The PDK used here is ASAP7 with modified .lib files: the timing, capacitance and power values were changed, while the .lef, .gds and wire RC files are unchanged. All results below are for the modified .lib, and differ from what the original PDK gives.

--- config.mk ---
export PLATFORM = asap7
export DESIGN_NAME = npu_layer_seq
export DESIGN_NICKNAME = d
export VERILOG_FILES = /design/src/rtl/npu_layer_seq.sv
export SDC_FILE = /design/constraint.sdc
export NUM_CORES = 1
export LEC_CHECK = 0
export BUFFER_PORTS_ARGS = -buffer_cell BUFx2_ASAP7_75t_R
export CELL_PAD_IN_SITES_DETAIL_PLACEMENT = 1
export CELL_PAD_IN_SITES_GLOBAL_PLACEMENT = 1
export CORE_MARGIN = 1
export CORE_UTILIZATION = 52
export CORNER = TC
export CTS_CLUSTER_DIAMETER = 8
export CTS_CLUSTER_SIZE = 40
export DETAILED_ROUTE_END_ITERATION = 12
export PLACE_DENSITY = 0.86
export SLEW_MARGIN = 20
export SYNTH_ARGS = -nofsm -noshare
export SYNTH_HDL_FRONTEND = slang
export SYNTH_SLANG_ARGS = --single-unit
export TC_NLDM_LIB_FILES = /design/modified/asap7sc7p5t_AO_RVT_TT_nldm_211120.lib /design/modified/asap7sc7p5t_INVBUF_RVT_TT_nldm_220122.lib /design/modified/asap7sc7p5t_OA_RVT_TT_nldm_211120.lib /design/modified/asap7sc7p5t_SIMPLE_RVT_TT_nldm_211120.lib /design/modified/asap7sc7p5t_SEQ_RVT_TT_nldm_220123.lib
--- constraint.sdc ---
# times in ps, capacitances in fF
create_clock -name ck -period 650 [get_ports ck]
set_input_delay 65 -clock ck [delete_from_list [all_inputs] [get_ports ck]]
set_output_delay 65 -clock ck [all_outputs]
set_load 2 [all_outputs]
--- src/rtl/npu_layer_seq.sv ---
// rtl/npu_layer_seq.sv - per-layer start/done sequencer with abort and watchdog
module npu_layer_seq #(
    parameter int NL       = 2,
    parameter int CLOG2NL  = 1,
    parameter int GAP      = 2,
    parameter int TMO      = 65535,
    parameter int CLOG2TMO = 16
) (
    input  logic               ck,
    input  logic               rst,
    input  logic               i_run_valid,
    output logic               o_run_ready,
    input  logic [CLOG2NL:0]   i_run_nl,
    input  logic               i_abort,
    output logic               o_start,
    input  logic               i_done,
    output logic [CLOG2NL-1:0] o_layer_sel,
    output logic               o_c1_c2_n,
    output logic               o_bank_sel,
    output logic               o_busy,
    output logic               o_run_done,
    output logic               o_err,
    output logic               o_abrt
);
    localparam int GW = $clog2(GAP + 1);
    localparam logic [CLOG2NL:0]    NL_MAX   = (CLOG2NL + 1)'(NL);
    localparam logic [CLOG2NL:0]    NL_ONE   = (CLOG2NL + 1)'(1);
    localparam logic [CLOG2NL-1:0]  LS_ONE   = CLOG2NL'(1);
    localparam logic [GW-1:0]       GAP_LD   = GW'(GAP - 1);
    localparam logic [GW-1:0]       GAP_ONE  = GW'(1);
    localparam logic [CLOG2TMO-1:0] TMO_LAST = CLOG2TMO'(TMO - 1);
    localparam logic [CLOG2TMO-1:0] TMO_ONE  = CLOG2TMO'(1);

    typedef enum logic [2:0] {IDLE, SETUP, KICK, RUN, NEXT, FIN} state_t;

    state_t              state;
    logic                done_d;
    logic                abort_pend;
    logic [CLOG2NL:0]    nl_r;
    logic [GW-1:0]       gap_cnt;
    logic [CLOG2TMO-1:0] tmo_cnt;
    logic                done_rise;
    logic                last_layer;

    assign done_rise  = i_done & ~done_d;
    assign last_layer = ({1'b0, o_layer_sel} == (nl_r - NL_ONE));

    always_ff @(posedge ck or negedge rst) begin
        if (!rst) begin
            state       <= IDLE;
            done_d      <= 1'b0;
            abort_pend  <= 1'b0;
            nl_r        <= '0;
            gap_cnt     <= '0;
            tmo_cnt     <= '0;
            o_run_ready <= 1'b1;
            o_start     <= 1'b0;
            o_layer_sel <= '0;
            o_c1_c2_n   <= 1'b0;
            o_bank_sel  <= 1'b0;
            o_busy      <= 1'b0;
            o_run_done  <= 1'b0;
            o_err       <= 1'b0;
            o_abrt      <= 1'b0;
        end else begin
            done_d     <= i_done;
            o_start    <= 1'b0;
            o_run_done <= 1'b0;
            case (state)
                IDLE: begin
                    if (i_run_valid) begin
                        nl_r        <= (i_run_nl > NL_MAX) ? NL_MAX : i_run_nl;
                        o_err       <= 1'b0;
                        o_abrt      <= 1'b0;
                        o_layer_sel <= '0;
                        o_c1_c2_n   <= 1'b0;
                        o_bank_sel  <= 1'b0;
                        o_run_ready <= 1'b0;
                        o_busy      <= 1'b1;
                        if (i_run_nl == '0) begin
                            state      <= FIN;
                            o_run_done <= 1'b1;
                        end else begin
                            state   <= SETUP;
                            gap_cnt <= GAP_LD;
                        end
                    end
                end
                SETUP: begin
                    if (i_abort) begin
                        o_abrt     <= 1'b1;
                        state      <= FIN;
                        o_run_done <= 1'b1;
                    end else if (gap_cnt == '0) begin
                        state   <= KICK;
                        o_start <= 1'b1;
                    end else begin
                        gap_cnt <= gap_cnt - GAP_ONE;
                    end
                end
                KICK: begin
                    tmo_cnt    <= '0;
                    abort_pend <= 1'b0;
                    state      <= RUN;
                end
                RUN: begin
                    // completion is checked before the watchdog so a tie never flags an error
                    if (done_rise) begin
                        if (abort_pend || i_abort) begin
                            o_abrt     <= 1'b1;
                            state      <= FIN;
                            o_run_done <= 1'b1;
                        end else if (last_layer) begin
                            state      <= FIN;
                            o_run_done <= 1'b1;
                        end else begin
                            state <= NEXT;
                        end
                    end else begin
                        if (i_abort) abort_pend <= 1'b1;
                        tmo_cnt <= tmo_cnt + TMO_ONE;
                        if (TMO != 0 && tmo_cnt == TMO_LAST) begin
                            o_err      <= 1'b1;
                            state      <= FIN;
                            o_run_done <= 1'b1;
                        end
                    end
                end
                NEXT: begin
                    o_layer_sel <= o_layer_sel + LS_ONE;
                    o_c1_c2_n   <= 1'b1;
                    o_bank_sel  <= ~o_bank_sel;
                    gap_cnt     <= GAP_LD;
                    state       <= SETUP;
                end
                FIN: begin
                    state       <= IDLE;
                    o_run_ready <= 1'b1;
                    o_busy      <= 1'b0;
                end
                default: begin
                    state       <= IDLE;
                    o_run_ready <= 1'b1;
                    o_busy      <= 1'b0;
                end
            endcase
        end
    end
endmodule

--- asap7_excerpts/config.mk ---
# Excerpt of asap7/config.mk
# A value set with ?= is a default, which the design's own settings replace.
export DONT_USE_CELLS          = *x1p*_ASAP7* *xp*_ASAP7*
export DONT_USE_CELLS          += SDF* ICG*
export IO_PLACER_H             ?= M4
export IO_PLACER_V             ?= M5
export MIN_ROUTING_LAYER       ?= M2
export MIN_CLK_ROUTING_LAYER   ?= M4
export MAX_ROUTING_LAYER       ?= M7
--- asap7_excerpts/tech.lef ---
# Excerpt of asap7/lef/asap7_tech_1x_201209.lef
LAYER M1
  TYPE ROUTING ;
  DIRECTION VERTICAL ;
  PITCH 0.036 ;
  WIDTH 0.018 ;
END M1
LAYER M2
  TYPE ROUTING ;
  DIRECTION HORIZONTAL ;
  WIDTH 0.018 ;
  PITCH 0.045 0.036 ;
END M2
LAYER M3
  TYPE ROUTING ;
  DIRECTION VERTICAL ;
  PITCH 0.036 ;
  WIDTH 0.018 ;
END M3
LAYER M4
  TYPE ROUTING ;
  DIRECTION HORIZONTAL ;
  PITCH 0.048 ;
  WIDTH 0.024 ;
END M4
LAYER M5
  TYPE ROUTING ;
  DIRECTION VERTICAL ;
  PITCH 0.048 ;
  WIDTH 0.024 ;
END M5
LAYER M6
  TYPE ROUTING ;
  DIRECTION HORIZONTAL ;
  PITCH 0.064 ;
  WIDTH 0.032 ;
END M6
LAYER M7
  TYPE ROUTING ;
  DIRECTION VERTICAL ;
  PITCH 0.064 ;
  WIDTH 0.032 ;
  TYPE ROUTING ;
  DIRECTION VERTICAL ;
END M7
# Excerpt of asap7/lef/asap7sc7p5t_28_R_1x_220121a.lef
SITE asap7sc7p5t
  CLASS CORE ;
  SIZE 0.054 BY 0.270 ;
END asap7sc7p5t
--- asap7_excerpts/setRC.tcl ---
# Excerpt of asap7/setRC.tcl
# kohm/um and fF/um, for estimates until the routed wires are extracted.
set_layer_rc -layer M2 -resistance 4.62311E-02 -capacitance 1.84542E-01
set_layer_rc -layer M3 -resistance 3.63251E-02 -capacitance 1.53955E-01
set_layer_rc -layer M4 -resistance 2.03083E-02 -capacitance 1.89434E-01
set_layer_rc -layer M5 -resistance 1.93005E-02 -capacitance 1.71593E-01
set_layer_rc -layer M6 -resistance 1.18619E-02 -capacitance 1.76146E-01
set_layer_rc -layer M7 -resistance 1.25311E-02 -capacitance 1.47030E-01
set_wire_rc -signal -resistance 3.23151E-02 -capacitance 1.73323E-01
set_wire_rc -clock -resistance 5.13971E-02 -capacitance 1.44549E-01
--- asap7_excerpts/modified/cells.lib ---
/* modified .lib (not the original values) */
/* Excerpt of the modified library that the flow read. Cells: for some kinds of gate, the type with
   the most instances after synthesis of the first run. Some cells of the worst setup path after
   layout of the first run are included. Some of that path's arcs have their delay table, with only
   the index points near the path's slews and loads. The other tables are samples, cut to their
   first index points. All files have the units and conditions of the first. Other cells, attributes
   and tables are omitted. */
/* /design/modified/asap7sc7p5t_AO_RVT_TT_nldm_211120.lib (modified) */
library (asap7sc7p5t_AO_RVT_TT_nldm_211120) {
  delay_model : table_lookup;
  capacitive_load_unit (1,ff);
  leakage_power_unit : "1pW";
  time_unit : "1ps";
  voltage_unit : "1V";
  nom_voltage : 0.7;
  lu_table_template (delay_template_7x7_x1) {
    variable_1 : input_net_transition;
    variable_2 : total_output_net_capacitance;
  }
  cell (AO211x2_ASAP7_75t_R) {
    area : 0.23328;
    pin (Y) {
      direction : output;
      function : "(A1 * A2) + (B) + (C)";
      max_capacitance : 92.16;
      timing () {
        related_pin : "A1";
        timing_sense : positive_unate;
        timing_type : combinational;
        cell_rise (delay_template_7x7_x1) {
          index_1 ("40, 80");
          index_2 ("5.76, 11.52");
          values ( \
            "36.4, 45.4189", \
            "43.9245, 53.0102" \
          );
        }
      }
    }
    pin (A1) {
      direction : input;
      capacitance : 1.18509;
    }
    pin (A2) {
      direction : input;
      capacitance : 1.11663;
    }
    pin (B) {
      direction : input;
      capacitance : 1.07438;
    }
    pin (C) {
      direction : input;
      capacitance : 1.12643;
    }
  }
  cell (AO21x1_ASAP7_75t_R) {
    area : 0.08748;
    leakage_power () {
      value : 180.786;
    }
    pin (Y) {
      direction : output;
      function : "(A1 * A2) + (B)";
      max_capacitance : 46.08;
    }
    pin (A1) {
      direction : input;
      capacitance : 0.728393;
    }
    pin (A2) {
      direction : input;
      capacitance : 0.746726;
    }
    pin (B) {
      direction : input;
      capacitance : 0.747665;
    }
  }
}
/* /design/modified/asap7sc7p5t_INVBUF_RVT_TT_nldm_220122.lib (modified) */
library (asap7sc7p5t_INVBUF_RVT_TT_nldm_211120) {
  lu_table_template (delay_template_7x7_x1) {
    variable_1 : input_net_transition;
    variable_2 : total_output_net_capacitance;
  }
  power_lut_template (power_template_7x7_x1) {
    variable_1 : input_transition_time;
    variable_2 : total_output_net_capacitance;
  }
  cell (BUFx2_ASAP7_75t_R) {
    area : 0.0729;
    leakage_power () {
      value : 186.904;
    }
    pin (Y) {
      direction : output;
      function : "A";
      max_capacitance : 92.16;
      timing () {
        related_pin : "A";
        timing_sense : positive_unate;
        timing_type : combinational;
        cell_rise (delay_template_7x7_x1) {
          index_1 ("5, 10");
          index_2 ("1.44, 2.88");
          values ( \
            "17.9961, 21.5194", \
            "19.8851, 23.3345" \
          );
        }
      }
    }
    pin (A) {
      direction : input;
      capacitance : 0.753333;
    }
  }
  cell (INVx1_ASAP7_75t_R) {
    area : 0.04374;
    leakage_power () {
      value : 52.182;
    }
    pin (Y) {
      direction : output;
      function : "!A";
      max_capacitance : 46.08;
      timing () {
        related_pin : "A";
        timing_sense : negative_unate;
        timing_type : combinational;
        cell_rise (delay_template_7x7_x1) {
          index_1 ("80, 160");
          index_2 ("2.88, 5.76, 11.52");
          values ( \
            "32.9296, 46.1717, 66.2602", \
            "45.1018, 63.5552, 90.185" \
          );
        }
      }
      internal_power () {
        related_pin : "A";
        rise_power (power_template_7x7_x1) {
          index_1 ("5, 10");
          index_2 ("0.72, 1.44");
          values ( \
            "0.171422, 0.175907", \
            "0.163894, 0.168126" \
          );
        }
      }
    }
    pin (A) {
      direction : input;
      capacitance : 0.818305;
    }
  }
}
/* /design/modified/asap7sc7p5t_OA_RVT_TT_nldm_211120.lib (modified) */
library (asap7sc7p5t_OA_RVT_TT_nldm_211120) {
  lu_table_template (delay_template_7x7_x1) {
    variable_1 : input_net_transition;
    variable_2 : total_output_net_capacitance;
  }
  cell (OAI21x1_ASAP7_75t_R) {
    area : 0.11664;
    leakage_power () {
      value : 168.102;
    }
    pin (Y) {
      direction : output;
      function : "(!A1 * !A2) + (!B)";
      max_capacitance : 46.08;
      timing () {
        related_pin : "A1";
        timing_sense : negative_unate;
        timing_type : combinational;
        cell_rise (delay_template_7x7_x1) {
          index_1 ("5, 10, 20");
          index_2 ("0.72, 1.44, 2.88");
          values ( \
            "8.78186, 11.2042, 16.0116", \
            "10.0713, 12.518, 17.3557", \
            "12.7459, 15.3195, 20.1742" \
          );
        }
      }
    }
    pin (A1) {
      direction : input;
      capacitance : 1.56848;
    }
    pin (A2) {
      direction : input;
      capacitance : 1.34302;
    }
    pin (B) {
      direction : input;
      capacitance : 1.76347;
    }
  }
}
/* /design/modified/asap7sc7p5t_SIMPLE_RVT_TT_nldm_211120.lib (modified) */
library (asap7sc7p5t_SIMPLE_RVT_TT_nldm_211120) {
  lu_table_template (delay_template_7x7_x1) {
    variable_1 : input_net_transition;
    variable_2 : total_output_net_capacitance;
  }
  power_lut_template (power_template_7x7_x1) {
    variable_1 : input_transition_time;
    variable_2 : total_output_net_capacitance;
  }
  cell (AND3x1_ASAP7_75t_R) {
    area : 0.08748;
    leakage_power () {
      value : 90.684;
    }
    pin (Y) {
      direction : output;
      function : "(A * B * C)";
      max_capacitance : 46.08;
    }
    pin (A) {
      direction : input;
      capacitance : 0.690013;
    }
    pin (B) {
      direction : input;
      capacitance : 0.647028;
    }
    pin (C) {
      direction : input;
      capacitance : 0.646179;
    }
  }
  cell (AND3x2_ASAP7_75t_R) {
    area : 0.10206;
    pin (Y) {
      direction : output;
      function : "(A * B * C)";
      max_capacitance : 92.16;
      timing () {
        related_pin : "B";
        timing_sense : positive_unate;
        timing_type : combinational;
        cell_rise (delay_template_7x7_x1) {
          index_1 ("5, 10, 20");
          index_2 ("1.44, 2.88");
          values ( \
            "22.6022, 26.0222", \
            "23.5382, 26.9653", \
            "25.4184, 28.8309" \
          );
        }
      }
    }
    pin (A) {
      direction : input;
      capacitance : 0.690836;
    }
    pin (B) {
      direction : input;
      capacitance : 0.644442;
    }
    pin (C) {
      direction : input;
      capacitance : 0.683413;
    }
  }
  cell (NAND2x1_ASAP7_75t_R) {
    area : 0.08748;
    leakage_power () {
      value : 118.606;
    }
    pin (Y) {
      direction : output;
      function : "(!A) + (!B)";
      max_capacitance : 46.08;
      timing () {
        related_pin : "A";
        timing_sense : negative_unate;
        timing_type : combinational;
        cell_rise (delay_template_7x7_x1) {
          index_1 ("5, 10");
          index_2 ("0.72, 1.44");
          values ( \
            "8.09414, 10.4062", \
            "9.43215, 11.8201" \
          );
        }
      }
    }
    pin (A) {
      direction : input;
      capacitance : 1.17832;
    }
    pin (B) {
      direction : input;
      capacitance : 1.17849;
    }
  }
  cell (NOR2x1_ASAP7_75t_R) {
    area : 0.08748;
    leakage_power () {
      value : 137.866;
    }
    pin (Y) {
      direction : output;
      function : "(!A * !B)";
      max_capacitance : 46.08;
      timing () {
        related_pin : "A";
        timing_sense : negative_unate;
        timing_type : combinational;
        cell_rise (delay_template_7x7_x1) {
          index_1 ("5, 10, 20");
          index_2 ("0.72, 1.44");
          values ( \
            "7.88173, 10.2644", \
            "9.15863, 11.5601", \
            "11.186, 13.8582" \
          );
        }
      }
    }
    pin (A) {
      direction : input;
      capacitance : 1.31178;
    }
    pin (B) {
      direction : input;
      capacitance : 1.33251;
    }
  }
  cell (OR3x1_ASAP7_75t_R) {
    area : 0.08748;
    leakage_power () {
      value : 97.7986;
    }
    pin (Y) {
      direction : output;
      function : "(A) + (B) + (C)";
      max_capacitance : 46.08;
      internal_power () {
        related_pin : "C";
        rise_power (power_template_7x7_x1) {
          index_1 ("5, 10, 20");
          index_2 ("0.72, 1.44, 2.88");
          values ( \
            "0.111088, 0.115736, 0.119746", \
            "0.106992, 0.111554, 0.116291", \
            "0.102729, 0.106296, 0.110194" \
          );
        }
      }
    }
    pin (A) {
      direction : input;
      capacitance : 0.804452;
    }
    pin (B) {
      direction : input;
      capacitance : 0.752164;
    }
    pin (C) {
      direction : input;
      capacitance : 0.752553;
    }
  }
  cell (OR4x1_ASAP7_75t_R) {
    area : 0.10206;
    pin (Y) {
      direction : output;
      function : "(A) + (B) + (C) + (D)";
      max_capacitance : 46.08;
      timing () {
        related_pin : "D";
        timing_sense : positive_unate;
        timing_type : combinational;
        cell_rise (delay_template_7x7_x1) {
          index_1 ("40, 80");
          index_2 ("0.72, 1.44");
          values ( \
            "16.2462, 18.3316", \
            "20.497, 22.6205" \
          );
        }
      }
    }
    pin (A) {
      direction : input;
      capacitance : 0.810798;
    }
    pin (B) {
      direction : input;
      capacitance : 0.750523;
    }
    pin (C) {
      direction : input;
      capacitance : 0.744977;
    }
    pin (D) {
      direction : input;
      capacitance : 0.771436;
    }
  }
  cell (TIEHIx1_ASAP7_75t_R) {
    area : 0.04374;
    leakage_power () {
      value : 1.47308;
    }
    pin (H) {
      direction : output;
      function : "1";
    }
  }
  cell (XNOR2x2_ASAP7_75t_R) {
    area : 0.16038;
    leakage_power () {
      value : 298.037;
    }
    pin (Y) {
      direction : output;
      function : "(A * B) + (!A * !B)";
      max_capacitance : 92.16;
      timing () {
        related_pin : "A";
        timing_sense : positive_unate;
        timing_type : combinational;
        when : "B";
        cell_rise (delay_template_7x7_x1) {
          index_1 ("5, 10");
          index_2 ("1.44, 2.88, 5.76");
          values ( \
            "21.0035, 24.5481, 30.6354", \
            "22.1109, 25.655, 31.7435" \
          );
        }
      }
    }
    pin (A) {
      direction : input;
      capacitance : 1.02129;
    }
    pin (B) {
      direction : input;
      capacitance : 0.987365;
    }
  }
}
/* /design/modified/asap7sc7p5t_SEQ_RVT_TT_nldm_220123.lib (modified) */
library (asap7sc7p5t_SEQ_RVT_TT_nldm_220123) {
  lu_table_template (delay_template_7x7) {
    variable_1 : input_net_transition;
    variable_2 : total_output_net_capacitance;
  }
  power_lut_template (passive_power_template_7x1) {
    variable_1 : input_transition_time;
  }
  cell (DFFASRHQNx1_ASAP7_75t_R) {
    area : 0.37908;
    leakage_power () {
      value : 236.615;
    }
    pin (QN) {
      direction : output;
      function : "IQN";
      max_capacitance : 46.08;
      timing () {
        related_pin : "CLK";
        timing_sense : non_unate;
        timing_type : rising_edge;
        cell_fall (delay_template_7x7) {
          index_1 ("10, 20, 40, 80");
          index_2 ("11.52, 23.04");
          values ( \
            "86.315, 118.497", \
            "89.108, 121.29", \
            "93.8282, 125.986", \
            "100.657, 132.823" \
          );
        }
      }
    }
    pin (CLK) {
      direction : input;
      capacitance : 0.495302;
      internal_power () {
        when : "(!D * !RESETN * !SETN * !QN)";
        rise_power (passive_power_template_7x1) {
          index_1 ("5, 10, 20");
          values ( \
            "0.37649, 0.372392, 0.365511" \
          );
        }
      }
    }
    pin (D) {
      direction : input;
      capacitance : 0.600997;
    }
    pin (RESETN) {
      direction : input;
      capacitance : 0.791575;
    }
    pin (SETN) {
      direction : input;
      capacitance : 1.15501;
    }
    ff (IQN,IQNN) {
      clear : "!SETN";
      clocked_on : "CLK";
      next_state : "!D";
      preset : "!RESETN";
    }
  }
}
# results with the modified .lib
==> Word level (Yosys, flattened, before mapping) <==
Index checks and enable logic that the tools add are counted.
{ "totals": {"ff_bits": 34, "in_bits": 7, "output_inout_bits": 9} }
{ "classes": {"add_sub_neg": 4, "mux": 44, "n_reduce_logical": 19, "magnitude_cmp": 1, "eq_ne": 18, "n_bitwise": 4} }
{ "ops": {"columns": ["op", "count"], "rows": [
  ["one-hot mux 16 bit (2 select lines)", 1],
  ["two-way mux 1 bit", 20],
  ["!= test 2 bit, second input constant", 10],
  ["two-way mux 3 bit", 6],
  ["adder 16 x 1 -> 16 bit, second input constant", 1],
  ["equality test 16 bit, second input constant", 1],
  ["two-way mux 16 bit", 1],
  ["one-hot mux 3 bit (5 select lines)", 1],
  ["one-hot mux 1 bit (2 select lines)", 7],
  ["two-way mux 2 bit", 5],
  ["AND reduction 5 bit", 2],
  ["AND reduction 2 bit", 4],
  ["equality test 3 x 2 -> 1 bit, second input constant", 2],
  ["!= test 3 bit, second input constant", 2],
  ["one-hot mux 1 bit (3 select lines)", 2],
  ["one-hot mux 2 bit (3 select lines)", 1],
  ["AND reduction 3 bit", 2],
  ["nonzero test 2 bit", 3],
  ["nonzero test 3 bit", 2],
  ["logical NOT 2 bit", 2],
  ["AND reduction 4 bit", 1],
  ["OR reduction 4 bit", 1],
  ["subtractor 2 x 1 -> 2 bit, second input constant", 2],
  ["equality test 3 x 1 -> 1 bit, second input constant", 1],
  ["8 further kinds", 10]
]} }

==> Logic depth before layout (Yosys ltp) <==
Gate-level depths: netlist of the first run.
{ "logic_depth": {"word_depth": 6, "ltp_mapped": 8, "mapped_depth_nobuf": 5} }

==> Worst setup path after synthesis of the first run <==
No wires, ideal clock.
{ "synth_path": {"path_kind": "register -> register", "startpoint": "register state[0]", "endpoint": "register tmo_cnt[15]", "required_ps": 634.2, "slack_ps": 416.9, "t_arrival_ps": 217.3, "path_stages_with_launch": 8, "cell_sequence": "DFFASRHQNx1 INVx1 AO211x2 BUFx6f OR3x1 BUFx6f OR4x1 NAND2x1"} }
{ "synth_via": {"elab_chain_len": 3, "elab_cells_between_ends": 6, "classes_between": "eq/ne (3); mux (1); reduce/logical (2)"} }
{ "synth_rtl": {"columns": ["item", "line", "text"], "rows": [
  ["start, declared", "36", "state_t state;"],
  ["start signal, assigned", "50", "state <= IDLE;"],
  ["start signal, assigned", "81", "state <= FIN;"],
  ["start signal, assigned", "84", "state <= SETUP;"],
  ["equality test 3 x 2 -> 1 bit", "69", "case (state)"],
  ["!= test 2 bit (no line) or nonzero test 2 bit (tied branches)", null, null],
  ["AND reduction 2 bit (no line)", null, null],
  ["end signal, assigned", "121", "tmo_cnt <= tmo_cnt + TMO_ONE;"],
  ["end, declared", "41", "logic [CLOG2TMO-1:0] tmo_cnt;"]
]} }
Several ways; a longest one is shown, not always the timed one.
A chain may end at the register's enable or synchronous reset.

==> Final worst setup path of the first run <==
{ "layout_path": {"startpoint": "register state[0]", "endpoint": "register tmo_cnt[11]"} }
The elaborated chain is that of the path after synthesis.

==> Cells and area after synthesis of the first run, for the excerpt's cell types <==
{ "synth_cell_usage": {"columns": ["lib_cell", "count", "total_area_um2"], "rows": [
  ["DFFASRHQNx1", 34, 12.889],
  ["INVx1", 26, 1.137],
  ["OR3x1", 14, 1.225],
  ["OR4x1", 12, 1.225],
  ["AND3x1", 12, 1.050],
  ["NOR2x1", 12, 1.050],
  ["AO21x1", 10, 0.875],
  ["NAND2x1", 10, 0.875],
  ["OAI21x1", 9, 1.050],
  ["BUFx2", 6, 0.437],
  ["AO211x2", 1, 0.233],
  ["XNOR2x2", 1, 0.160],
  ["AND3x2", 1, 0.102],
  ["TIEHIx1", 1, 0.044],
  ["types not in the excerpt (20)", 52, 6.051],
  ["all cells", 201, 28.402]
]} }

==> Worst setup path after layout of the first run, arc by arc <==
Loads are pin plus wire capacitance. Wire resistance can move a delay away from a plain table lookup.
{ "layout_launch": {"path_kind": "register -> register", "launch_clock_arrival_ps": 58.6} }
{ "layout_arcs": {"columns": ["lib_cell", "arc", "edge_in_out", "input_wire_delay_ps", "in_slew_ps", "load_cap_fF", "arc_delay_ps"], "rows": [
  ["DFFASRHQNx1", "CLK -> QN", "rise -> fall", 0.0, 34.8, 15.40, 102.8],
  ["INVx1", "A -> Y", "fall -> rise", 1.4, 102.7, 4.32, 43.6],
  ["AO211x2", "A1 -> Y", "rise -> rise", 0.2, 54.2, 11.14, 46.9],
  ["OR3x1", "A -> Y", "rise -> rise", 1.2, 43.3, 10.06, 38.3],
  ["OR4x1", "D -> Y", "rise -> rise", 1.9, 64.1, 0.70, 18.7],
  ["AND3x2", "B -> Y", "rise -> rise", 0.0, 7.5, 0.67, 21.2]
]} }
{ "layout_path_end": {"t_arrival_ps": 334.9, "required_ps": 693.3, "slack_ps": 358.3} }

# results with the modified .lib
==> results.txt, run 1 <==
* Clock slew seen by the registers of the worst setup and hold paths: approximately 35 ps
- The run finished with clean final reports.
- Critical Path End Type: register
* Total clock buffers created by CTS: 5
* Global-route wire length before repair: between 800 and 900 µm
- Setup total negative slack: 0 ps
- Worst Setup Start Kind: register
- Total number of vias: 1998
- After filler insertion, the fill cell instance count of the layout stands at slightly above 400.
- Setup repair after global routing left no endpoint under its margin.
- Number of gates resized after cts: 0
- Post-route total power: between 0.3 and 0.4 mW
- The min-delay analysis places its worst path in the category in -> reg.
- Layout Area Growth over Synthesis: 13.9%
* Number of buffers on the longest clock path: 2
- IO Port Bufs: 15
* Post-synth cell types: 34
* Setup Crit Path Kind: reg -> reg
- Wire length after detailed routing: between 500 and 600 µm
* First DRT Iteration DRCs: 76
- Counting flops with an async set or reset pin after synthesis yields a share of 1.00.
- Critical path data required time: about 690 ps
- TritonCTS clock tree: done
* Leak Pwr: ~22 nW
- After the last flow step, the layout net total stands at ~250.
* Worst-case headroom to the max-slew limit: 0.492
- For this design the ratio of total power to cell area is 10100 nW/µm².
- In the global route stage, M2 resource usage came out at 0.198.
* Area of the die: 88.2 µm²
- CTS root buf: BUFx2
* Routability cong.: about 0.56
- Most crowded layer after global routing: M2
- Mean routed wirelength per cell: approximately 1.7 µm
* Number of search-and-repair iterations in the first detailed-routing pass: 2
* Rows: 27
- Final setup violation count: 0
- In this run the worst path has a maximum fanout of 16.
- For this run, global-route usage on M3 was measured as 0.127.
- Hold Violations, Final: 0
- Effective utilization at floorplan: 0.531
* # H-tree levels: 2
* Final hold slack: 9.65 ps
- Of the cells placed in the final design, the portion with a size suffix greater than 1 is 0.230.
* Arrival time of data at the critical path endpoint: 335 ps
- Maximum number of pins on one net before global-route repair: 35
- Tot GR Track Use: 0.0744
- Across the run, the number of max-cap violations was 0.
- Global route total overflow: 0
- Hold repair after CTS inserted 0 buffers.
- The clock net in this run drives a total of 34 sinks.
- The clock arrives with 6.05 ps of skew.
- Final critical-path share of the clock period: 0.449
- In the routed design, unresolved DRC markers number 0.
- Count of buffers added by post-CTS timing repair for setup: 0
- Final Max Tran Viols: 0
- The detail route stage leaves a number of antenna-violating nets equal to 0.
* Top Ports: 16
- The core region is 53.5 µm².
* Peak supply drop: roughly 1800 µV
- Dividing the synthesized area by the synthesized cell count gives roughly 0.14 µm².
- Vias in the first global route: ~1800
* Height of the die: 9.39 µm
* DIE WIDTH: around 9.4 µm
- In the synthesized netlist the dominant register cell turns out to be DFFASRHQNx1.
- The cell count after synthesis came out at around 200.
* Highest Clock Rate: between 3000 and 4000 MHz
- DP Wirelength: between 300 and 400 µm
* M4 routing resource usage after global routing: 0.0219
- Post-layout minimum cycle time: around 290 ps
* Count of synthesis-stage warnings from yosys: 1
- Mean number of vias per cell: ~6.6
- Worst-Skew Late Latency: around 59 ps
- Syn Std Cell Area: about 28 µm²
- Slew of the pin with the lowest slew margin: approximately 160 ps
- 0 antenna diodes ended up in the layout.
- Post-synthesis sequential area ratio: 0.454
- Counting flops and latches in the post-synthesis netlist gives 34.
[cell families after synthesis]
family / share of synthesized area
AOI/OAI and AO/OA: 0.187
xor gates and xnor gates: 0.0113
buffers and inverters: 0.0744
DFF: 0.454
other: 0.00154
and+or+nand+nor: 0.272
[final timing paths]
path	startpoint	to	slack [ps]	cells past startpoint
max	state[0]$_DFFE_PN0P_	tmo_cnt[11]$_DFFE_PN0P_	358	5
min	i_done	done_d$_DFF_PN0_	10	1
max reg2reg	state[0]$_DFFE_PN0P_	tmo_cnt[11]$_DFFE_PN0P_	358	5
min reg2reg	gap_cnt[1]$_DFFE_PN0P_	gap_cnt[1]$_DFFE_PN0P_	45	1
max in group asynchronous	rst	o_run_ready$_DFFE_PN1P_	545	1
min in group asynchronous	rst	tmo_cnt[13]$_DFFE_PN0P_	41	1
[metal layers]
layer | vias to the layer above | wire, µm | part of all wire
M6 | 0 | 0 | 0
M2 | 1126 | 230 | 0.44
M4 | 16 | 41 | 0.079
M1 | 759 | - | -
M5 | 0 | 11 | 0.021
M3 | 97 | 237 | 0.46
M7 | - | 0 | 0
[placed cells by master, fill, tap and decap left out]
master	Yosys	routed
AO32x1	1	1
AND3x2	1	1
AND2x2	9	9
AND4x1	4	4
OA21x2	8	8
OR5x1	3	3
OA211x2	5	5
AO22x1	1	1
OA31x2	1	1
NAND2x1	10	10
AO21x2	2	2
OR2x2	3	3
NOR2x1	12	12
BUFx2	6	20
AO21x1	10	10
AOI221x1	1	1
TIEHIx1	1	34
AOI21x1	3	3
OR3x1	14	14
OAI22x1	1	1
AO31x2	1	1
AO211x2	1	1
BUFx5	0	3
NOR3x1	1	1
AND5x1	2	2
OAI21x1	9	9
AO221x1	1	1
XNOR2x2	1	1
DFFASRHQNx1	34	34
XOR2x2	1	1
INVx1	26	26
AND3x1	12	12
INVx5	1	1
OR4x1	12	12
[state kept, by name, indices dropped and copies added (netlist names)]
name and cells:
o_abrt 1, gap_cnt 2, o_layer_sel 1, o_run_ready 1, o_start 1, o_busy 1
done_d 1, state 3, o_run_done 1, nl_r 2, o_c1_c2_n 1, tmo_cnt 16
o_bank_sel 1, abort_pend 1, o_err 1
[through the flow]
stage          std cells  instance area, µm²  setup slack, ps  utilization
2_1_floorplan        234                29.8              417            -
3_3_place_gp         294                31.6              373        0.591
3_5_place_dp         294                31.6              369        0.591
4_1_cts              302                32.4              361        0.604
5_1_grt              302                32.4              352        0.604
6_report             302                32.4              358        0.604
[cell usage after synthesis, types with 2 or more instances]
cell type	n	area, µm²
OAI21x1	9	1.05
AND5x1	2	0.233
AND3x1	12	1.05
OR3x1	14	1.22
BUFx6f	3	0.437
BUFx2	6	0.437
AO21x1	10	0.875
AOI21x1	3	0.350
OR5x1	3	0.350
OR4x1	12	1.22
NAND2x1	10	0.875
INVx1	26	1.14
OA211x2	5	0.583
OR2x2	3	0.262
NOR2x1	12	1.05
AO21x2	2	0.204
OA21x2	8	0.816
AND2x2	9	0.787
AND4x1	4	0.408
DFFASRHQNx1	34	12.9
[worst max-delay path, stage by stage (launching register included)]
cell         delay [ps]
DFFASRHQNx1         103
INVx1                44
AO211x2              47
OR3x1                38
OR4x1                19
AND3x2               21
[power breakdown]
part           switching [mW]  internal [mW]
Sequential             0.0314          0.104
Combinational          0.0599         0.0786
Clock                  0.0220         0.0308
[final cells by class]
cell class | instances | area, µm² | area share
clock buffer | 8 | 0.714 | 0.0221
timing repair buffer | 15 | 1.09 | 0.0338
multi-input combinational | 130 | 13.4 | 0.413
tap | 54 | 1.57 | 0.0487
inverter | 27 | 1.24 | 0.0383
tie | 34 | 1.49 | 0.0460
sequential | 34 | 12.9 | 0.398
No activity file was read; power rests on OpenSTA's default activity.
==> inputs of run 2 (changes only) <==
--- a/config.mk
+++ b/config.mk
@@ -5,16 +5,17 @@
 export SDC_FILE = /design/constraint.sdc
 export NUM_CORES = 1
 export LEC_CHECK = 0
+export ABC_AREA = 1
 export BUFFER_PORTS_ARGS = -buffer_cell BUFx2_ASAP7_75t_R
 export CELL_PAD_IN_SITES_DETAIL_PLACEMENT = 1
 export CELL_PAD_IN_SITES_GLOBAL_PLACEMENT = 1
 export CORE_MARGIN = 1
-export CORE_UTILIZATION = 52
+export CORE_UTILIZATION = 48
 export CORNER = TC
 export CTS_CLUSTER_DIAMETER = 8
 export CTS_CLUSTER_SIZE = 40
 export DETAILED_ROUTE_END_ITERATION = 12
-export PLACE_DENSITY = 0.86
+export PLACE_DENSITY = 0.81
 export SLEW_MARGIN = 20
 export SYNTH_ARGS = -nofsm -noshare
 export SYNTH_HDL_FRONTEND = slang
==> constraint.sdc (replaced) <==
# times in ps, capacitances in fF
create_clock -name ck -period 294 [get_ports ck]
set_input_delay 29.4 -clock ck [delete_from_list [all_inputs] [get_ports ck]]
set_output_delay 29.4 -clock ck [all_outputs]
set_load 2 [all_outputs]
# results with the modified .lib
==> run 2 against run 1 <==
Against the previous run: final cell count up 14%; combinational power grew 150%; clock-buffer cell count unchanged; worst setup slack worse by 300 ps; maximum frequency rose by 23%; synthesized area grew 6.5%; critical path type unchanged; critical endpoint is now tmo_cnt[13]$_DFFE_PN0P_; highest routed layer unchanged.
==> results.txt, run 2 <==
- Global route total overflow: 0 (unchanged)
- Final critical-path share of the clock period: 0.810 (was 0.449)
- Number of cells on the worst reg-to-reg path: 6 (was 5)
- Top Ports: 16 (unchanged)
- Most area-consuming cells after synthesis: DFFASRHQNx1, NOR2x1, NAND2x1 (was DFFASRHQNx1, OR3x1, OR4x1).
- The final RePlAce weighted congestion was 0.537 (was 0.556).
* Detailed-routed wire length on M4: 30 µm (was 41 µm)
- Number of buffers on the longest clock path: 2 (unchanged)
- Hold Path Cell Cnt: 4 (was 1)
* Maximum number of pins on one net before global-route repair: 20 (was 35)
- The kind of end point of the critical path is a register (unchanged).
- The via count of the routed design was 2054 (was 1998).
- Cell taking the most area after synthesis: DFFASRHQNx1 (unchanged)
* Number of flip-flops in the largest register: 16 (unchanged)
- The length of routed M3 wiring was 275 µm (was 237 µm).
* Net total in the final layout: 292 (was 254)
- The final antenna diode count is 0 (unchanged).
* Worst Min Path Start: i_run_valid (was i_done)
- The global-route wire length before repair is 919 µm (was 852 µm).
- The area enclosed by the die boundary is 98.8 µm² (was 88.2 µm²).
- Setup Crit Path Kind: reg -> reg (unchanged)
- The CTS tree was done (unchanged).
* Final hold slack: 8.37 ps (was 9.65 ps)
- Worst Hold End: o_run_done$_DFF_PN0_ (was done_d$_DFF_PN0_)
- HP Class: in -> reg (unchanged)
* Register with the most flip-flops: tmo_cnt (unchanged)
- The area inside the core boundary was 61.7 µm² (was 53.5 µm²).
- The total wire length is 545 µm (was 520 µm).
- The routed via count divided by cell count is 5.97 (was 6.62).
* Post-synthesis sequential area ratio: 0.426 (was 0.454)
- The startpoint of the worst-slack reg-to-reg timing path is state[0]$_DFFE_PN0P_ (unchanged).
- Area share of the largest cell type after synthesis: 0.426 (was 0.454)
* Worst-Skew Late Latency: 60 ps (was 59 ps)
- Highest Clock Rate: 4200 MHz (was 3430 MHz)
- The count of state elements after synthesis is 34 (unchanged).
- The actual transition at the worst max-transition pin came to 101 ps (was 163 ps).
- The kind of start point of the critical path is a register (unchanged).
- The number of buffers added on ports was 15 (unchanged).
- The largest fanout on the critical path was 10 (was 16).
* M4 routing resource usage after global routing: 0.0236 (was 0.0219)
- The main flop type after synthesis was DFFASRHQNx1 (unchanged).
- Hold Buf Count CTS: 6 (was 0)
- M3 Usage GRT: 0.148 (was 0.127)
* Critical path data required time: 337 ps (was 693 ps)
* DIE WIDTH: 9.94 µm (was 9.39 µm)
- DP Wirelength: 436 µm (was 378 µm)
- The netlist area before placement is 30.3 µm² (was 28.4 µm²).
- The capture instance of the worst register-to-register path was tmo_cnt[13]$_DFFE_PN0P_ (was tmo_cnt[11]$_DFFE_PN0P_).
- The via count of the first global-routing pass came to 2007 (was 1813).
* Final Max Tran Viols: 0 (unchanged)
- Effective utilization at floorplan: 0.490 (was 0.531)
- # DRC: 0 (unchanged)
- The number of levels in the clock H-tree is 2 (unchanged).
* Registers with the most flip-flops: tmo_cnt: 16 flops, state: 3 flops (unchanged)
* Number of standard cells after synthesis: 226 (was 201)
- Wire length on M2: 226 µm (was 230 µm)
- Most repeated cell in the gate-level netlist after synthesis: DFFASRHQNx1 (unchanged)
* Clock slew seen by the registers of the worst setup and hold paths: 39 ps (was 35 ps)
- The count of yosys warnings during synthesis is 1 (unchanged).
- Finished Layout Cells: 344 (was 302)
- Final setup violation count: 0 (unchanged)
- Number of clock sinks: 34 (unchanged)
- Max-capacitance violation count: 0 (unchanged)
- The count of unique library cells instantiated by Yosys was 31 (was 34).
- Number of search-and-repair iterations in the first detailed-routing pass: 3 (was 2)
* Power density over the cells: 20300 nW/µm² (was 10100 nW/µm²)
- The layout-stage area growth over the synthesis result came to 16.4% (was 13.9%).
- The number of nets with antenna violations after routing was 0 (unchanged).
- Most crowded layer after global routing: M2 (unchanged)
* Worst clock skew: 6.99 ps (was 6.05 ps)
- First DRT Iteration DRCs: 34 (was 76)
- The hold violation total from the final report is 0 (unchanged).
- The peak ir drop on the vdd network was 3930 µV (was 1840 µV).
- The average size of a mapped cell is 0.134 µm² (was 0.141 µm²).
* Arrival time of data at the critical path endpoint: 281 ps (was 335 ps)
- The overall routing resource usage is 0.0734 (was 0.0744).
- Leak Pwr: 26.2 nW (was 22.1 nW)
- Fraction of final layout cells with drive strength greater than 1: 0.217 (was 0.230)
- The minimum clock period after layout came to 238 ps (was 292 ps).
- Count of buffers added by post-CTS timing repair for setup: 0 (unchanged)
- GRT M2 Usage: 0.167 (was 0.198)
- The die boundary height came to 9.94 µm (was 9.39 µm).
- Setup total negative slack: 0 ps (unchanged)
- The fraction of registers with async set or reset after synthesis was 1.00 (unchanged).
* Mean routed wirelength per cell: 1.58 µm (was 1.72 µm)
- CTS root buf: BUFx2 (unchanged)
- Leading cell types in the layout, fill and taps excluded: DFFASRHQNx1, TIEHIx1, NOR2x1 (was DFFASRHQNx1, TIEHIx1, INVx1).
- The internal reg-to-reg setup slack is 56 ps (was 358 ps).
- Rows: 29 (was 27)
- The cell count after placement is 329 (was 294).
- Top cells by instance count after synthesis: DFFASRHQNx1, NOR2x1, INVx1 (was DFFASRHQNx1, INVx1, OR3x1)
- Unrepaired setup endpoints after global routing: false (unchanged)
- Number of gates resized after cts: 0 (unchanged)
- The max-slew headroom at the worst pin came to 0.684 (was 0.492).
- Run status: complete, no violations (unchanged)
- Total clock buffers created by CTS: 5 (unchanged)
-- run 2: changes by cell type in the layout (fill, tap and decap cells not counted), moves of 3 or more --
cell / delta
NOR2x1: +21
OR4x1: -6
NAND2x1: +17
AND4x1: -3
OR3x1: -3
OA211x2: -4
OA21x2: -3
AND3x1: -5
BUFx2: +8
AOI21x1: +9
AO21x1: +5
OR5x1: -3
OAI21x1: -3
NAND3x1: +3
-- run 2: logic make-up (layout without fill, tap and decap cells) --
kind of cell	Yosys count	count (layout)	share of synthesized area
other cells	1	34	0.00145
xor+xnor	1	1	0.00530
buf+inv	37	64	0.0708
simple gates	108	108	0.334
compound gates	45	45	0.162
flops	34	34	0.426
-- run 2: worst max path at each step --
| stage | slack (ps) | start | end |
|---|---|---|---|
| floorplan | 80 | state[1]$_DFFE_PN0P_ | tmo_cnt[13]$_DFFE_PN0P_ |
| global placement | 70 | state[0]$_DFFE_PN0P_ | tmo_cnt[13]$_DFFE_PN0P_ |
| detailed placement | 66 | state[0]$_DFFE_PN0P_ | tmo_cnt[13]$_DFFE_PN0P_ |
| CTS | 57 | state[0]$_DFFE_PN0P_ | tmo_cnt[13]$_DFFE_PN0P_ |
| global route | 49 | state[0]$_DFFE_PN0P_ | tmo_cnt[13]$_DFFE_PN0P_ |
| finish | 56 | state[0]$_DFFE_PN0P_ | tmo_cnt[13]$_DFFE_PN0P_ |
-- run 2: layout make-up --
class	count	area [µm²]
tie	34	1.49
inverter	32	1.53
multi-input combinational	154	15.2
tap	58	1.69
sequential	34	12.9
timing repair buffer	24	1.78
clock buffer	8	0.671
fill	472	26.5
-- run 2: stage by stage --
stage                     worst slack [ps]  power (mW)  cell area [µm²]   util
after CTS                             56.6       0.719             35.2  0.569
after floorplan                       80.5       0.572             31.7      -
after global routing                  48.9       0.739             35.2  0.571
after global placement                70.3       0.605             34.0  0.551
final                                 56.0       0.717             35.2  0.571
after detailed placement              66.3       0.609             34.0  0.551
-- run 2: power by group --
part	switching, mW	internal [mW]	leakage (nW)
clock network	0.0497	0.0587	0.958
registers	0.0493	0.216	4.36
logic	0.175	0.168	20.9
-- run 2: worst max-delay path: stages, from the launching register on --
cell and delay [ps]:
DFFASRHQNx1 91, INVx5 21, AOI21x1 44, NAND2x2 16, OR2x2 19, AO21x1 18, NOR2x1 9
-- run 2: routing by layer --
layer / up-vias / part of all wire
M1: 813 / -
M2: 1156 / 0.41
M3: 70 / 0.50
M4: 15 / 0.055
M5: 0 / 0.022
M6: 0 / 0
M7: - / 0
==> inputs of run 3 (changes only) <==
==> constraint.sdc (replaced) <==
# times in ps, capacitances in fF
create_clock -name ck -period 244 [get_ports ck]
set_input_delay 24.4 -clock ck [delete_from_list [all_inputs] [get_ports ck]]
set_output_delay 24.4 -clock ck [all_outputs]
set_load 2 [all_outputs]
# results with the modified .lib
==> run 3 against run 2 <==
Against the previous run: worst setup slack lost 39 ps; clock power increased by 31%; via count up 3.1%; critical path type unchanged; sequential cell count stayed put; die area unchanged; clock skew is 0.59 ps lower.
==> results.txt, run 3 (synthesized netlist as in run 2, its figures left out) <==
- The global-route wire length before repair is 949 µm (was 919 µm).
* DP Wirelength: 436 µm (about the same)
- Setup slack on the worst flop-to-flop path: 17 ps (was 56 ps)
* # DRC: 0 (unchanged)
- Routability cong.: 0.537 (about the same)
- Arrival time of data at the critical path endpoint: 277 ps (was 281 ps)
- Final setup violation count: 0 (unchanged)
- Maximum number of pins on one net before global-route repair: 19 (was 20)
- Critical Path End Type: register (unchanged)
- The total area of multi-input combinational cells was 15.2 µm² (unchanged).
- The CTS clock-pin slew for the worst setup and hold paths came to 36 ps (was 39 ps).
- The worst hold margin was 2.67 ps (was 8.37 ps).
- The buffer levels on the longest clock path is 2 (unchanged).
- The cell count after placement came to 331 (was 329).
- Storage element area: 12.9 µm² (unchanged)
* Critical path data required time: 293 ps (was 337 ps)
* Peak supply drop: 5910 µV (was 3930 µV)
* Top Ports: 16 (unchanged)
- The number of nets with antenna violations after routing came to 0 (unchanged).
* Wire length after detailed routing: 568 µm (was 545 µm)
- The die boundary height was 9.94 µm (unchanged).
* Hold Violations, Final: 0 (unchanged)
* CTS root buf: BUFx2 (unchanged)
* Highest Clock Rate: 4400 MHz (was 4200 MHz)
* Number of clock sinks: 34 (unchanged)
- Worst Setup Start Kind: register (unchanged)
* Total number of vias: 2118 (was 2054)
- Rows: 29 (unchanged)
* Worst-case headroom to the max-slew limit: 0.715 (was 0.684)
- Total clock buffers created by CTS: 5 (unchanged)
* Mean number of vias per cell: 6.07 (was 5.97)
* Register with the most flip-flops: tmo_cnt (unchanged)
* HP Class: in -> reg (unchanged)
- The actual transition at the worst max-transition pin was 91.3 ps (was 101 ps).
- Max-capacitance violation count: 0 (unchanged)
- The horizontal extent of the die came to 9.94 µm (unchanged).
- The total negative slack for setup checks is 0 ps (unchanged).
- Worst-Skew Late Latency: 59 ps (was 60 ps)
* Post-layout minimum cycle time: 227 ps (was 238 ps)
- The via count of the first global-routing pass came to 2087 (was 2007).
* Run status: complete, no violations (unchanged)
- Effective utilization at floorplan: 0.490 (unchanged)
- Wire length on M2: 233 µm (was 226 µm)
- Final worst slack: 16.7 ps (was 56.0 ps)
- The number of levels in the clock H-tree came to 2 (unchanged).
- Net total in the final layout: 297 (was 292)
* Hold Buf Count CTS: 10 (was 6)
* Global route total overflow: 0 (unchanged)
* Area of the die: 98.8 µm² (unchanged)
- Leading cell types in the layout, fill and taps excluded: DFFASRHQNx1, TIEHIx1, NOR2x1 (unchanged)
- The category of the most critical setup path is reg -> reg (unchanged).
- M3 wire length: 286 µm (was 275 µm)
- Finished Layout Cells: 349 (was 344)
- Fraction of final layout cells with drive strength greater than 1: 0.230 (was 0.217)
- Final critical-path share of the clock period: 0.932 (was 0.810)
- The overall routing resource usage is 0.0765 (was 0.0734).
- The detailed-route wire length per cell came to 1.63 µm (was 1.58 µm).
- Unrepaired setup endpoints after global routing: false (unchanged)
* Final core area utilization: 0.578 (was 0.571)
- Worst clock skew: 6.40 ps (was 6.99 ps)
- The largest fanout on the critical path came to 7 (was 10).
- The post-cts resize count came to 0 (unchanged).
- Number of search-and-repair iterations in the first detailed-routing pass: 2 (was 3)
- Number of flip-flops in the largest register: 16 (unchanged)
- The area inside the core boundary came to 61.7 µm² (unchanged).
- The layout-stage area growth over the synthesis result was 17.9% (was 16.4%).
- The number of buffers added on ports is 15 (unchanged).
* Count of buffers added by post-CTS timing repair for setup: 0 (unchanged)
- The minimum setup slack after placement came to 20.4 ps (was 66.3 ps).
* TritonCTS clock tree: done (unchanged)
- The final antenna diode count was 0 (unchanged).
- The leakage power of the design is 26.9 nW (was 26.2 nW).
* Registers with the most flip-flops: tmo_cnt: 16 flops, state: 3 flops (unchanged)
- The M4 wire length came to 31 µm (was 30 µm).
- The first-iteration detailed-routing DRC count is 91 (was 34).
- Power density over the cells: 24900 nW/µm² (was 20300 nW/µm²)
* Final Max Tran Viols: 0 (unchanged)
- Layout filler cell count: 471 (was 472)
run 3: final timing paths:
kind | start | end | cells past startpoint
max | state[2]$_DFFE_PN0P_ | gap_cnt[0]$_DFFE_PN0P_ | 7
min | i_run_valid | o_run_done$_DFF_PN0_ | 4
max reg2reg | state[2]$_DFFE_PN0P_ | gap_cnt[0]$_DFFE_PN0P_ | 7
min reg2reg | nl_r[1]$_DFFE_PN0P_ | nl_r[1]$_DFFE_PN0P_ | 1
max in group asynchronous | rst | tmo_cnt[11]$_DFFE_PN0P_ | 5
min in group asynchronous | rst | o_run_ready$_DFFE_PN1P_ | 4
run 3: stage by stage:
stage	cell area, µm²	power, mW
after floorplan	31.7	0.690
after global placement	34.2	0.740
after detailed placement	34.2	0.745
after CTS	35.7	0.890
after global routing	35.7	0.914
final	35.7	0.887
run 3: metal layers:
metal	global-route usage	part of all wire
M2	0.170	0.41
M3	0.157	0.50
M4	0.0186	0.055
M5	0.0272	0.028
M6	0	0
M7	0	0
run 3: cell type report:
class / instances / share of cell area
clock buffers: 8 / 0.0200
inverters: 32 / 0.0429
repair buffers: 29 / 0.0609
tie cells: 34 / 0.0417
well taps: 58 / 0.0474
multi-input cells: 154 / 0.426
flip-flops and latches: 34 / 0.361
run 3: critical path, stage by stage, from the launching register on:
cell and delay, ps:
DFFASRHQNx1 84, NAND2x1 41, OR3x2 21, INVx2 10
AO21x2 23, NOR2x1 16, NAND2x1 11, NAND2x1 9
run 3: report_power, final:
group / total [mW] / switching, mW / internal [mW]
Combinational: 0.434 / 0.222 / 0.212
Sequential: 0.312 / 0.0513 / 0.260
Clock: 0.141 / 0.0589 / 0.0821
Total: 0.887 / 0.332 / 0.555
